[src/rtl/tag_ram_flush_arbiter.sv]
// Front end of the L1.5 tag RAM: arbitrates refill writes and lookups, and runs the flush sweep.
// Optional macro TAG_FLUSH_ON_RESET_EN: when defined, a full flush sweep starts automatically after reset.
module tag_ram_flush_arbiter #(
   parameter int data_width = 7,
   parameter int addr_width = 6
) (
   input  logic                  clk,
   input  logic                  rst_n,
   input  logic                  flush_req_i,
   output logic                  flush_ack_o,
   output logic                  busy_o,
   input  logic                  lookup_req_i,
   input  logic [addr_width-1:0] lookup_addr_i,
   output logic                  lookup_gnt_o,
   output logic                  lookup_rvalid_o,
   input  logic                  refill_req_i,
   input  logic [addr_width-1:0] refill_addr_i,
   input  logic [data_width-1:0] refill_wdata_i,
   output logic                  refill_gnt_o,
   output logic                  tag_req_o,
   output logic                  tag_write_o,
   output logic [addr_width-1:0] tag_addr_o,
   output logic [data_width-1:0] tag_wdata_o
);

   typedef enum logic [1:0] {
      IDLE  = 2'd0,
      FLUSH = 2'd1,
      DONE  = 2'd2
   } state_e;

   localparam logic [addr_width-1:0] CNT_ZERO = {addr_width{1'b0}};
   localparam logic [addr_width-1:0] CNT_ONE  = {{(addr_width-1){1'b0}}, 1'b1};
   localparam logic [addr_width-1:0] CNT_LAST = {addr_width{1'b1}};
   localparam logic [data_width-1:0] TAG_ZERO = {data_width{1'b0}};

`ifdef TAG_FLUSH_ON_RESET_EN
   localparam logic PENDING_RST = 1'b1;
`else
   localparam logic PENDING_RST = 1'b0;
`endif

   state_e                state_q, state_d;
   logic [addr_width-1:0] cnt_q, cnt_d;
   logic                  pending_flush_q, pending_flush_d;
   logic                  rvalid_q, rvalid_d;
   logic                  ack_q, ack_d;

   // Next-state, arbitration and tag RAM pin decode.
   always_comb begin
      state_d         = state_q;
      cnt_d           = cnt_q;
      pending_flush_d = pending_flush_q;
      ack_d           = 1'b0;
      lookup_gnt_o    = 1'b0;
      refill_gnt_o    = 1'b0;
      tag_req_o       = 1'b0;
      tag_write_o     = 1'b0;
      tag_addr_o      = CNT_ZERO;
      tag_wdata_o     = TAG_ZERO;

      case (state_q)
         IDLE: begin
            if (pending_flush_q || flush_req_i) begin
               state_d         = FLUSH;
               cnt_d           = CNT_ZERO;
               pending_flush_d = 1'b0;
            end else if (refill_req_i) begin
               refill_gnt_o = 1'b1;
               tag_req_o    = 1'b1;
               tag_write_o  = 1'b1;
               tag_addr_o   = refill_addr_i;
               tag_wdata_o  = refill_wdata_i;
            end else if (lookup_req_i) begin
               lookup_gnt_o = 1'b1;
               tag_req_o    = 1'b1;
               tag_addr_o   = lookup_addr_i;
            end else begin
               state_d = IDLE;
            end
         end
         FLUSH: begin
            tag_req_o   = 1'b1;
            tag_write_o = 1'b1;
            tag_addr_o  = cnt_q;
            if (cnt_q == CNT_LAST) begin
               cnt_d   = CNT_ZERO;
               state_d = DONE;
               ack_d   = 1'b1;
            end else begin
               cnt_d = cnt_q + CNT_ONE;
            end
            // A request arriving mid-sweep is remembered and served by a fresh sweep.
            if (flush_req_i) begin
               pending_flush_d = 1'b1;
            end else begin
               pending_flush_d = pending_flush_q;
            end
         end
         DONE: begin
            state_d = IDLE;
            if (flush_req_i) begin
               pending_flush_d = 1'b1;
            end else begin
               pending_flush_d = pending_flush_q;
            end
         end
         default: begin
            state_d = IDLE;
            cnt_d   = CNT_ZERO;
         end
      endcase

      rvalid_d = lookup_gnt_o;
   end

   // State, sweep counter and registered strobes.
   always_ff @(posedge clk) begin
      if (!rst_n) begin
         state_q         <= IDLE;
         cnt_q           <= CNT_ZERO;
         pending_flush_q <= PENDING_RST;
         rvalid_q        <= 1'b0;
         ack_q           <= 1'b0;
      end else begin
         state_q         <= state_d;
         cnt_q           <= cnt_d;
         pending_flush_q <= pending_flush_d;
         rvalid_q        <= rvalid_d;
         ack_q           <= ack_d;
      end
   end

   assign lookup_rvalid_o = rvalid_q;
   assign flush_ack_o     = ack_q;
   assign busy_o          = pending_flush_q | (state_q != IDLE);

endmodule

[config.mk]
export PLATFORM = asap7
export DESIGN_NAME = tag_ram_flush_arbiter
export DESIGN_NICKNAME = d
export VERILOG_FILES = /design/src/rtl/tag_ram_flush_arbiter.sv
export SDC_FILE = /design/constraint.sdc
export NUM_CORES = 1
export LEC_CHECK = 0
export BUFFER_PORTS_ARGS = -buffer_cell BUFx4_ASAP7_75t_R
export CAP_MARGIN = 20
export CORE_MARGIN = 2
export CORE_UTILIZATION = 35
export CORNER = BC
export DETAILED_ROUTE_END_ITERATION = 6
export PLACE_DENSITY = 0.62
export SLEW_MARGIN = 20
export SYNTH_ARGS = -nofsm -noshare
export SYNTH_HDL_FRONTEND = slang
export SYNTH_SLANG_ARGS = --single-unit
[constraint.sdc]
# times in ps, capacitances in fF
create_clock -name clk -period 540 [get_ports clk]
set_input_delay 135 -clock clk [delete_from_list [all_inputs] [get_ports clk]]
set_output_delay 135 -clock clk [all_outputs]
set_load 3 [all_outputs]
# [Word-level counts from Yosys, hierarchy flattened]
# Index checks and enable logic that the tools add are counted.
[word_totals] reg_bits=11 inputBits=24 out_inout_bits=20 word_cells=55
[op_classes] add_sub_neg=1 eq_ne=8 n_mux=30 bitwise=2 n_reduce_logical=9
[op_table] op="6-bit 2-to-1 mux" count=5
[op_table] op="7-bit 2-to-1 mux" count=3
[op_table] op="6-bit one-hot mux with 3 select lines" count=1
[op_table] op="1-bit 2-to-1 mux" count=12
[op_table] op="6-bit one-hot mux with 2 select lines" count=1
[op_table] op="2-bit 2-to-1 mux" count=4
[op_table] op="6-bit by 1-bit adder with 6-bit output (second input constant)" count=1
[op_table] op="6-bit equality test (second input constant)" count=1
[op_table] op="3-bit inequality test (second input constant)" count=2
[op_table] op="1-bit one-hot mux with 2 select lines" count=3
[op_table] op="3-bit AND reduction" count=2
[op_table] op="2-bit inequality test (second input constant)" count=2
[op_table] op="2-bit one-hot mux with 2 select lines" count=1
[op_table] op="2-bit AND reduction" count=2
[op_table] op="2-bit nonzero test" count=2
[op_table] op="2-bit by 1-bit equality test with 1-bit output (second input constant)" count=1
[op_table] op="2-bit equality test (second input constant)" count=1
[op_table] op="2-bit logical NOT" count=1
[op_table] op="2-bit by 1-bit inequality test with 1-bit output (second input constant)" count=1
[op_table] op="2-bit OR reduction" count=1
[op_table] op="1-bit logical OR" count=1
[op_table] op="1-bit inverter" count=1
[op_table] op="1-bit bitwise OR" count=1

# [Depth between registers and ports, before layout]
# Gate-level depths: netlist of the first run.
[depth] depth_word=4 depth_mapped=5

# [Least setup slack after synthesis of the first run]
# No wires, ideal clock.
[synth_timing] path_type="input to output" from="input port flush_req_i" to="output port tag_addr_o[0]" arrival_time_ps=217.9 setup_slack_ps=187.1 stages=5 cell_sequence="INVx1 AND2x4 AND3x1 BUFx6f AO221x2"
[synth_via] elab_chain_len=3
[synth_lines] element="from (decl)" line="9" source="input logic flush_req_i,"
[synth_lines] element="1-bit logical OR" line="64" source="if (pending_flush_q || flush_req_i) begin"
[synth_lines] element="6-bit 2-to-1 mux" line="64"
[synth_lines] element="6-bit one-hot mux with 2 select lines" line="62" source="case (state_q)"
[synth_lines] element="to (decl)" line="22" source="output logic [addr_width-1:0] tag_addr_o,"
# No other way between the ends.

# [Worst setup path after layout of the first run]
[layout_timing] from="input port flush_req_i" to="output port tag_addr_o[1]"
# Same word-level chain as after synthesis.

==> results of run 1 <==
## critical path, cell delays in order
cell    delay, ps
BUFx4          17
INVx1           9
AND3x1         33
AO32x1         34
AO21x1         16
BUFx4          20
## Yosys cell counts
master and count:
BUFx2 2, BUFx3 1, OR2x2 3, INVx3 1, NAND2x1 2, AND2x4 1, INVx1 13, AO21x1 5
AO33x2 1, AND2x2 11, AND3x2 1, BUFx4f 1, AO221x2 2, AOI21x1 1, OR4x1 2, BUFx6f 1
AO221x1 4, NOR2x1 1, OA211x2 3, DFFHQNx1 11, AO32x1 3, OR3x1 2, OA21x2 2, AND4x1 5
OAI21x1 2, AND3x1 9, OR5x1 1
## sequential cells by signal, summed over array words and instances (netlist names)
register	flops
cnt_q	6
flush_ack_o	1
lookup_rvalid_o	1
pending_flush_q	1
state_q	2
## power by group
group / internal [uW] / leakage [uW] / switching (uW)
logic: 15.3 / 0.00854 / 10.8
clock network: 9.83 / 0.000174 / 11.0
registers: 31.7 / 0.00180 / 1.45
total: 56.8 / 0.0105 / 23.2
## logic make-up (layout without fill, tap and decap cells)
family	after synthesis	count (layout)	share of synthesized area
and+or+nand+nor	38	38	0.332
DFF	11	11	0.302
buffers and inverters	19	61	0.107
AOI/OAI and AO/OA	23	23	0.258
## layout make-up
class	count	area, um2
Fill cell	173	12.1
Multi-Input combinational cell	61	6.27
Clock buffer	4	0.292
Sequential cell	11	3.21
Timing Repair Buffer	43	4.39
Tap cell	38	1.11
Inverter	14	0.642
## worst min path at each step
stage / startpoint / to / slack [ps] / cells past startpoint
3_3_place_gp: cnt_q[5] / state_q[1] / 52 / 2
6_report: cnt_q[5] / flush_ack_o / 52 / 2
4_1_cts: cnt_q[5] / flush_ack_o / 52 / 2
3_5_place_dp: cnt_q[5] / flush_ack_o / 52 / 2
5_1_grt: cnt_q[5] / flush_ack_o / 54 / 2
2_1_floorplan: cnt_q[5] / flush_ack_o / 48 / 2
## layer usage
layer / global-route usage / vias up
M1: - / 413
M2: 0.0967 / 499
M3: 0.0727 / 70
M4: 0.0204 / 20
M5: 0.0174 / 0
M6: 0 / 0
M7: 0 / -
## metrics by stage
step                      utilization  std cells
final                           0.569        171
after global routing            0.569        171
after CTS                       0.569        171
after detailed placement        0.558        167
after global placement          0.558        167
after floorplan                     -         91
## layout by cell type (no fill, tap or decap), drive strengths merged
cell type  count
AND3          10
BUF           47
OR5            1
OR3            2
AO221          6
OAI21          2
NAND2          2
AND2          12
AND4           5
AOI21          1
INV           14
AO33           1
OR2            3
DFFHQN        11
OR4            2
OA211          3
AO32           3
NOR2           1
AO21           5
OA21           2
==> results.md, run 1 <==
- Area contributors post-synth: DFFHQNx1 30%, AND2x2 9.1%, AND3x1 7.4%
- Final nets: 158
- Post-detail-place hpwl: 263 um
- Drt first-iter violations: 27
- Latest clock arrival within the worst-skew pair: 30 ps
- Overflow after GRT: 0
- Clock buffer depth: 2
- Clock sink total: 11
- Slew @ Worst Pin: 76.7 ps
- Largest net degree at the start of global routing: 16
- Area grow syn2layout: 49.9%
- Wire length on M3: 125 um
- Largest area contributor in the netlist: DFFHQNx1
- Total Routing Usage GR: 0.0422
- Num rows: 19
- Hold WS: 52.1 ps
- Number of CTS-inserted buffers: 3
- Gp weighted congestion: 0.495
- IO Port Bufs: 43
- Post-cts resize count: 0
- Final ANT Viol Nets: 0
- Vias in the first global route: 942
- Seq cells post-synth: 11
- # Post-CTS Setup Buffers: 0
- Layout cell share with drive strength beyond 1: 0.541
- Setup WS post-layout: 139 ps
- Power after layout: 79.9 uW
- Max Fclk: 2490 MHz
- Mapped Area: 10.6 um2
- Final Cycle Share: 0.743
- Final Setup Violations: 0
- Yosys top cell area share: 0.302
- Critical Path Source Type: input pin
- Routed vias/inst: 5.86
- Reg-to-Reg Start: state_q[0]
- RSZ-0062 raised after global routing: no
- I/O pin count: 44
- First-pass GRT wire length: 487 um
- Mapped Avg Cell Area: 0.117 um2
- Die H: 9.51 um
- Status: complete, no violations
- Worst hold path class: reg -> reg
- Minimum clock period: 401 ps
- DIE AREA: 90.4 um2
- Post-route DRC: 0
- Max rail drop VDD: 1.60 mV
- Slew margin rel.: 0.760
- Fin Setup TNS: 0 ps
- Hold-fix buffer count after cts: 0
- Worst setup startpoint: flush_req_i
- Routed len/inst: 1.85 um
- PwrDens: 5030 nW/um2
- Crit path to: tag_addr_o[1]
- Dpl cell area: 15.6 um2
- CP Capture Type: output pin
- Pre-CTS setup slack: 138 ps
- Die width: 9.51 um
- Syn. warnings: 1
- Pins Over Slew Limit: 0
- Drt first pass iters: 6
- Initial Utilization: 0.379
- Syn Nets: 115
- CORE AREA: 28.0 um2
- Max-Cap Viols: 0
- Post-route cell area: 15.9 um2
- Routed wire length: 316 um
- Clock root buffer: BUFx2
- Mapped Cells: 91
- CTS H-tree lvls: 1
- Wire length on M4: 36 um
- Vias: 1002
- CTS clk-pin slew, worst paths: 17 ps
- Sequential cell area fraction in the yosys report: 0.302
- Top sig layer: M5
- M2 WL: 134 um
- CTS tree: done
- R2R setup slack: 360 ps
- P_leak: 0.0105 uW
- Antenna cells: 0
- WP data arrival: 266 ps
- Clk_skew: 2.36 ps
- Max FO, Critical Path: 15
- Critical path data required time: 405 ps
- Worst r2r path cells: 4
- WS Path Type: in -> out
- Final Hold Fails: 0
- Distinct cells, synth: 27
- R2r endpoint: lookup_rvalid_o
No activity file was read; power rests on OpenSTA's default activity.
==> run 2, diff against run 1 <==
--- a/config.mk
+++ b/config.mk
@@ -5,13 +5,14 @@
 export SDC_FILE = /design/constraint.sdc
 export NUM_CORES = 1
 export LEC_CHECK = 0
+export ABC_AREA = 1
 export BUFFER_PORTS_ARGS = -buffer_cell BUFx4_ASAP7_75t_R
 export CAP_MARGIN = 20
 export CORE_MARGIN = 2
 export CORE_UTILIZATION = 35
 export CORNER = BC
 export DETAILED_ROUTE_END_ITERATION = 6
-export PLACE_DENSITY = 0.62
+export PLACE_DENSITY = 0.59
 export SLEW_MARGIN = 20
 export SYNTH_ARGS = -nofsm -noshare
 export SYNTH_HDL_FRONTEND = slang
==> constraint.sdc (replaced) <==
# times in ps, capacitances in fF
create_clock -name clk -period 380 [get_ports clk]
set_input_delay 95 -clock clk [delete_from_list [all_inputs] [get_ports clk]]
set_output_delay 95 -clock clk [all_outputs]
set_load 3 [all_outputs]
==> run 2 against run 1 <==
Against the previous run:
- synthesized area is 25% higher
- register-to-register slack worse by 140 ps
- utilization is 5.3 points lower
- highest routed layer unchanged
- critical path type unchanged
==> results.md, run 2 <==
- Status: complete, no violations
- Critical Path Source Type: input pin
- CTS H-tree lvls: 1 (unchanged)
- Post-layout util: 0.515 (-0.0531)
- Commonest non-fill, non-tap cells in the layout: 43 x BUFx4, 18 x INVx1, 17 x NAND2x1
- M4 Resource Use GR: 0.0254 (+0.00498)
- PwrDens: 6570 nW/um2 (+31%)
- WS Path Type: in -> out
- Yosys top cell area share: 0.242 (-0.0599)
- Reg-to-Reg Start: state_q[1]
- Post-detail-place hpwl: 291 um (+11%)
- GR peak layer: M3
- Area grow syn2layout: 39.9%
- Ys async rst share: 0 (unchanged)
- Max-Cap Viols: 0 (unchanged)
- Antenna cells: 0 (unchanged)
- Fin Setup TNS: 0 ps (unchanged)
- Max reg flops: 6 (unchanged)
- CP dominant cell by count: BUFx4
- Mapped Avg Cell Area: 0.119 um2 (+2.3%)
- Drt first-iter violations: 24 (-11%)
- Routed wire length: 332 um (+5.1%)
- Most common cell after layout, fill and taps aside: BUFx4
- Critical path data required time: 285 ps (-120 ps)
- Crit path max-delay cell type: AO22x1
- Slew margin rel.: 0.837 (+0.0769)
- CTS clk-pin slew, worst paths: 15 ps (-2 ps)
- Synth Flop Type: DFFHQNx1
- Final Setup Violations: 0 (unchanged)
- Final Hold Fails: 0 (unchanged)
- Overflow after GRT: 0 (unchanged)
- Clock sink total: 11 (unchanged)
- Syn. warnings: 1 (unchanged)
- Min-delay src: cnt_q[3]
- RSZ-0062 raised after global routing: no
- Mapped Area: 13.2 um2 (+25%)
- Minimum clock period: 303 ps
- R2r endpoint: cnt_q[5]
- Die H: 10.2 um (+6.8%)
- Initial Utilization: 0.369 (-0.0108)
- Seq cells post-synth: 11 (unchanged)
- Worst r2r path cells: 6 (+2)
- Clock root buffer: BUFx2
- Area contributors post-synth: DFFHQNx1 24%, AND3x4 12%, AOI21x1 11%
- Final nets: 179 (+13%)
- Max rail drop VDD: 1.73 mV (+7.9%)
- WP data arrival: 208 ps (-58 ps)
- Crit-path max cell delay: 27 ps (-7 ps)
- # Post-CTS Setup Buffers: 0 (unchanged)
- Number of CTS-inserted buffers: 3 (unchanged)
- Hold WS: 51.8 ps (-0.318 ps)
- Layout cell share with drive strength beyond 1: 0.448 (-0.0933)
- Top Registers: cnt_q: 6 flops, state_q: 2 flops
- Die width: 10.2 um (+6.8%)
- Slew @ Worst Pin: 52.1 ps (-24.6 ps)
- GR Util M2: 0.0717 (-0.0250)
- Hold Crit Endpoint: cnt_q[3]
- Worst hold path class: reg -> reg
- Max Fclk: 3300 MHz
- Vias: 1035 (+3.3%)
- CORE AREA: 35.9 um2 (+28%)
- Latest clock arrival within the worst-skew pair: 30 ps (about the same)
- Count leader, synth: INVx1
- Mapped Cells: 111 (+22%)
- IO Port Bufs: 43 (unchanged)
- Vias in the first global route: 1101 (+17%)
- Largest net degree at the start of global routing: 17 (+1)
- Crit-path cells: BUFx4 -> NOR2x1 -> AO22x1 -> AOI21x1 -> INVx2 -> BUFx4
- Hold depth: 2 (unchanged)
- Drt first pass iters: 2 (-4)
- DIE AREA: 103 um2 (+14%)
- Hold-fix buffer count after cts: 0 (unchanged)
- Pins Over Slew Limit: 0 (unchanged)
- R2R setup slack: 225 ps (-135 ps)
- Syn Nets: 135 (+17%)
- First-pass GRT wire length: 528 um (+8.4%)
- CP Capture Type: output pin
- Post-cts resize count: 0 (unchanged)
- Routed vias/inst: 5.23 (-11%)
- Max FO, Critical Path: 16 (+1)
- Final ANT Viol Nets: 0 (unchanged)
- Post-route DRC: 0 (unchanged)
- I/O pin count: 44 (unchanged)
- Most frequent cells after synthesis: 18 x INVx1, 17 x NAND2x1, 13 x AOI21x1
- GRT M3 Usage: 0.0757 (+0.00302)
- Top reg by flops: cnt_q
- Num rows: 22 (+3)
- Largest area contributor in the netlist: DFFHQNx1
- P_leak: 0.0116 uW (+11%)
- CTS tree: done
- Clock buffer depth: 2 (unchanged)
- Distinct cells, synth: 21 (-22%)
- Clk_skew: 1.93 ps (-0.434 ps)
- Routed len/inst: 1.68 um (-9.3%)
- Sequential cell area fraction in the yosys report: 0.242 (-0.0599)
- Final Cycle Share: 0.799
- Total Routing Usage GR: 0.0415 (-0.000665)
- Gp weighted congestion: 0.494 (-0.26%)
## run 2: how the worst max path moves through the flow
stage / startpoint / endpoint / slack, ps
floorplan: flush_req_i / tag_wdata_o[0] / 113
global placement: refill_req_i / tag_addr_o[1] / 80
detailed placement: refill_req_i / tag_addr_o[3] / 77
CTS: refill_req_i / tag_addr_o[1] / 76
global route: refill_req_i / tag_addr_o[1] / 70
finish: refill_req_i / tag_addr_o[3] / 77
## run 2: layer usage
metal	up-vias	routed length [um]
M1	446	-
M7	-	0
M6	0	0
M5	0	45
M4	33	31
M2	496	97
M3	60	157
## run 2: power breakdown
group	switching (uW)	total (uW)	internal, uW
registers	1.48	46.6	45.1
logic	22.4	45.9	23.5
clock network	15.2	29.2	14.0
## run 2: cells by family (layout without fill, tap and decap cells)
group                  count (synthesis)  count (layout)  synth area share
AO/OA/AOI/OAI                         30              30             0.260
buffers and inverters                 28              71             0.139
AND/OR/NAND/NOR                       42              42             0.359
flip-flops                            11              11             0.242
## run 2: critical path, delay by kind of cell
| kind | cells | cell delay (ps) |
|---|---|---|
| AND/OR/NAND/NOR | 1 | 24 |
| buffers and inverters | 3 | 49 |
| AO/OA/AOI/OAI | 2 | 38 |
## run 2: cell type report
cell class,count,area [um2]
well taps,44,1.28
multi-input cells,72,8.19
clock buffers,4,0.292
inverters,24,1.15
repair buffers,43,4.39
flip-flops and latches,11,3.21
fillers,207,17.4
## run 2: stage by stage
step | area, um2 | cells | power [uW] | setup WS, ps
after detailed placement | 18.2 | 194 | 94.5 | 76.6
after global routing | 18.5 | 198 | 126 | 70.0
after global placement | 18.2 | 194 | 94.1 | 79.6
after CTS | 18.5 | 198 | 123 | 76.5
final | 18.5 | 198 | 122 | 76.5
after floorplan | 13.2 | 111 | 79.0 | 113
==> run 3, diff against run 2 <==
--- a/config.mk
+++ b/config.mk
@@ -5,14 +5,14 @@
 export SDC_FILE = /design/constraint.sdc
 export NUM_CORES = 1
 export LEC_CHECK = 0
-export ABC_AREA = 1
+export ABC_AREA = 0
 export BUFFER_PORTS_ARGS = -buffer_cell BUFx4_ASAP7_75t_R
 export CAP_MARGIN = 20
 export CORE_MARGIN = 2
 export CORE_UTILIZATION = 35
 export CORNER = BC
 export DETAILED_ROUTE_END_ITERATION = 6
-export PLACE_DENSITY = 0.59
+export PLACE_DENSITY = 0.62
 export SLEW_MARGIN = 20
 export SYNTH_ARGS = -nofsm -noshare
 export SYNTH_HDL_FRONTEND = slang
==> constraint.sdc (replaced) <==
# times in ps, capacitances in fF
create_clock -name clk -period 280 [get_ports clk]
set_input_delay 70 -clock clk [delete_from_list [all_inputs] [get_ports clk]]
set_output_delay 70 -clock clk [all_outputs]
set_load 3 [all_outputs]
==> run 3 against run 2 <==
Against the previous run:
- critical path depth stayed put
- setup slack got worse by 61 ps
- clock power grew 39%
- first-iteration DRC count decreased by 29%
- clock skew shrank 0.52 ps
- critical endpoint is now tag_addr_o[4]
==> results.md, run 3 (synthesis results as in run 1) <==
- Fin Setup TNS: 0 ps (unchanged)
- CTS tree: done
- CORE AREA: 28.0 um2 (-22%)
- Most common cell after layout, fill and taps aside: BUFx4
- CP Capture Type: output pin
- Largest net degree at the start of global routing: 14 (-3)
- Post-detail-place hpwl: 277 um (-4.8%)
- Critical path data required time: 210 ps (-75 ps)
- Final Setup Violations: 0 (unchanged)
- Drt first-iter violations: 17 (-29%)
- Post-cts resize count: 0 (unchanged)
- Gp weighted congestion: 0.500 (+1.3%)
- Max Fclk: 3780 MHz
- Initial Utilization: 0.379 (+0.0108)
- Final Hold Fails: 0 (unchanged)
- Total Routing Usage GR: 0.0450 (+0.00348)
- Overflow after GRT: 0 (unchanged)
- DIE AREA: 90.4 um2 (-12%)
- Worst hold path class: reg -> reg
- # Post-CTS Setup Buffers: 0 (unchanged)
- Clock buffer depth: 2 (unchanged)
- Layout cell share with drive strength beyond 1: 0.551 (+0.103)
- Vias in the first global route: 1006 (-8.6%)
- Hold-fix buffer count after cts: 0 (unchanged)
- Post-route DRC: 0 (unchanged)
- Routed len/inst: 1.87 um (+12%)
- RSZ-0062 raised after global routing: no
- Clock root buffer: BUFx2
- Final Cycle Share: 0.944
- First-pass GRT wire length: 514 um (-2.7%)
- Critical Path Source Type: input pin
- Fillers: 168 (-19%)
- CTS clk-pin slew, worst paths: 16 ps (about the same)
- Slew margin rel.: 0.856 (+0.0189)
- Slew @ Worst Pin: 46.1 ps (-6.05 ps)
- Final ANT Viol Nets: 0 (unchanged)
- Top Registers: cnt_q: 6 flops, state_q: 2 flops
- IO Port Bufs: 43 (unchanged)
- Post-route cell area: 16.2 um2 (-13%)
- Routed wire length: 326 um (-1.8%)
- CTS H-tree lvls: 1 (unchanged)
- Max-Cap Viols: 0 (unchanged)
- I/O pin count: 44 (unchanged)
- PwrDens: 9630 nW/um2 (+47%)
- Clock sink total: 11 (unchanged)
- Top reg by flops: cnt_q
- Minimum clock period: 264 ps
- Clk_skew: 1.41 ps (-0.519 ps)
- WS Path Type: in -> out
- Max rail drop VDD: 3.44 mV (+99%)
- Die width: 9.51 um (-6.3%)
- Hold depth: 2 (unchanged)
- P_leak: 0.0108 uW (-7.0%)
- Status: complete, no violations
- WP data arrival: 194 ps (-14 ps)
- Final nets: 161 (-10%)
- Worst r2r path cells: 5 (-1)
- Pins Over Slew Limit: 0 (unchanged)
- Latest clock arrival within the worst-skew pair: 30 ps (about the same)
- Number of CTS-inserted buffers: 3 (unchanged)
- Vias: 1026 (-0.87%)
- R2R setup slack: 126 ps (-99 ps)
- Commonest non-fill, non-tap cells in the layout: 43 x BUFx4, 13 x INVx1, 11 x AND2x2, 11 x DFFHQNx1, 9 x AND3x1
- Dpl cell area: 15.9 um2 (-13%)
- Die H: 9.51 um (-6.3%)
- Antenna cells: 0 (unchanged)
- Drt first pass iters: 3 (+1)
- Routed vias/inst: 5.90 (+13%)
- Area grow syn2layout: 52.3%
- Max FO, Critical Path: 7 (-9)
- Max reg flops: 6 (unchanged)
- Num rows: 19 (-14%)
[run 3: routing by layer]
metal | routed length, um | vias to the layer above | global-route usage
M1 | - | 419 | -
M2 | 131 | 522 | 0.0948
M3 | 139 | 62 | 0.0836
M4 | 34 | 23 | 0.0208
M5 | 21 | 0 | 0.0211
M6 | 0 | 0 | 0
M7 | 0 | - | 0
[run 3: power by group]
group          leakage [uW]  switching, uW  internal (uW)
clock              0.000174           21.5           19.0
sequential          0.00180           1.35           61.1
combinational       0.00885           22.5           30.3
total                0.0108           45.4            110
[run 3: path summary, 6_finish.rpt]
check	startpoint	end
max	flush_req_i	tag_addr_o[4]
min	cnt_q[5]	flush_ack_o
max reg2reg	state_q[0]	cnt_q[1]
min reg2reg	cnt_q[5]	flush_ack_o
[run 3: through the flow]
step | hold WS, ps | setup WS (ps) | utilization | std cells | power (uW)
2_1_floorplan | 48.1 | 57.1 | - | 91 | 93.1
3_3_place_gp | 51.7 | 17.3 | 0.567 | 170 | 118
3_5_place_dp | 51.3 | 15.1 | 0.567 | 170 | 118
4_1_cts | 51.6 | 14.8 | 0.578 | 174 | 157
5_1_grt | 53.3 | 8.41 | 0.578 | 174 | 161
6_report | 52.2 | 15.6 | 0.578 | 174 | 156
[run 3: final cells by class]
class / instances / area, um2 / share of cell area
clock buffer: 4 / 0.292 / 0.0180
inverter: 14 / 0.642 / 0.0397
multi-input combinational: 61 / 6.27 / 0.388
sequential: 11 / 3.21 / 0.198
tap: 38 / 1.11 / 0.0685
timing repair buffer: 46 / 4.65 / 0.288
[run 3: worst max-delay path, cell delays in order]
cell and delay, ps:
BUFx4 18, INVx1 10, AND2x4 16, AND3x1 31, AO221x2 28, BUFx4 20
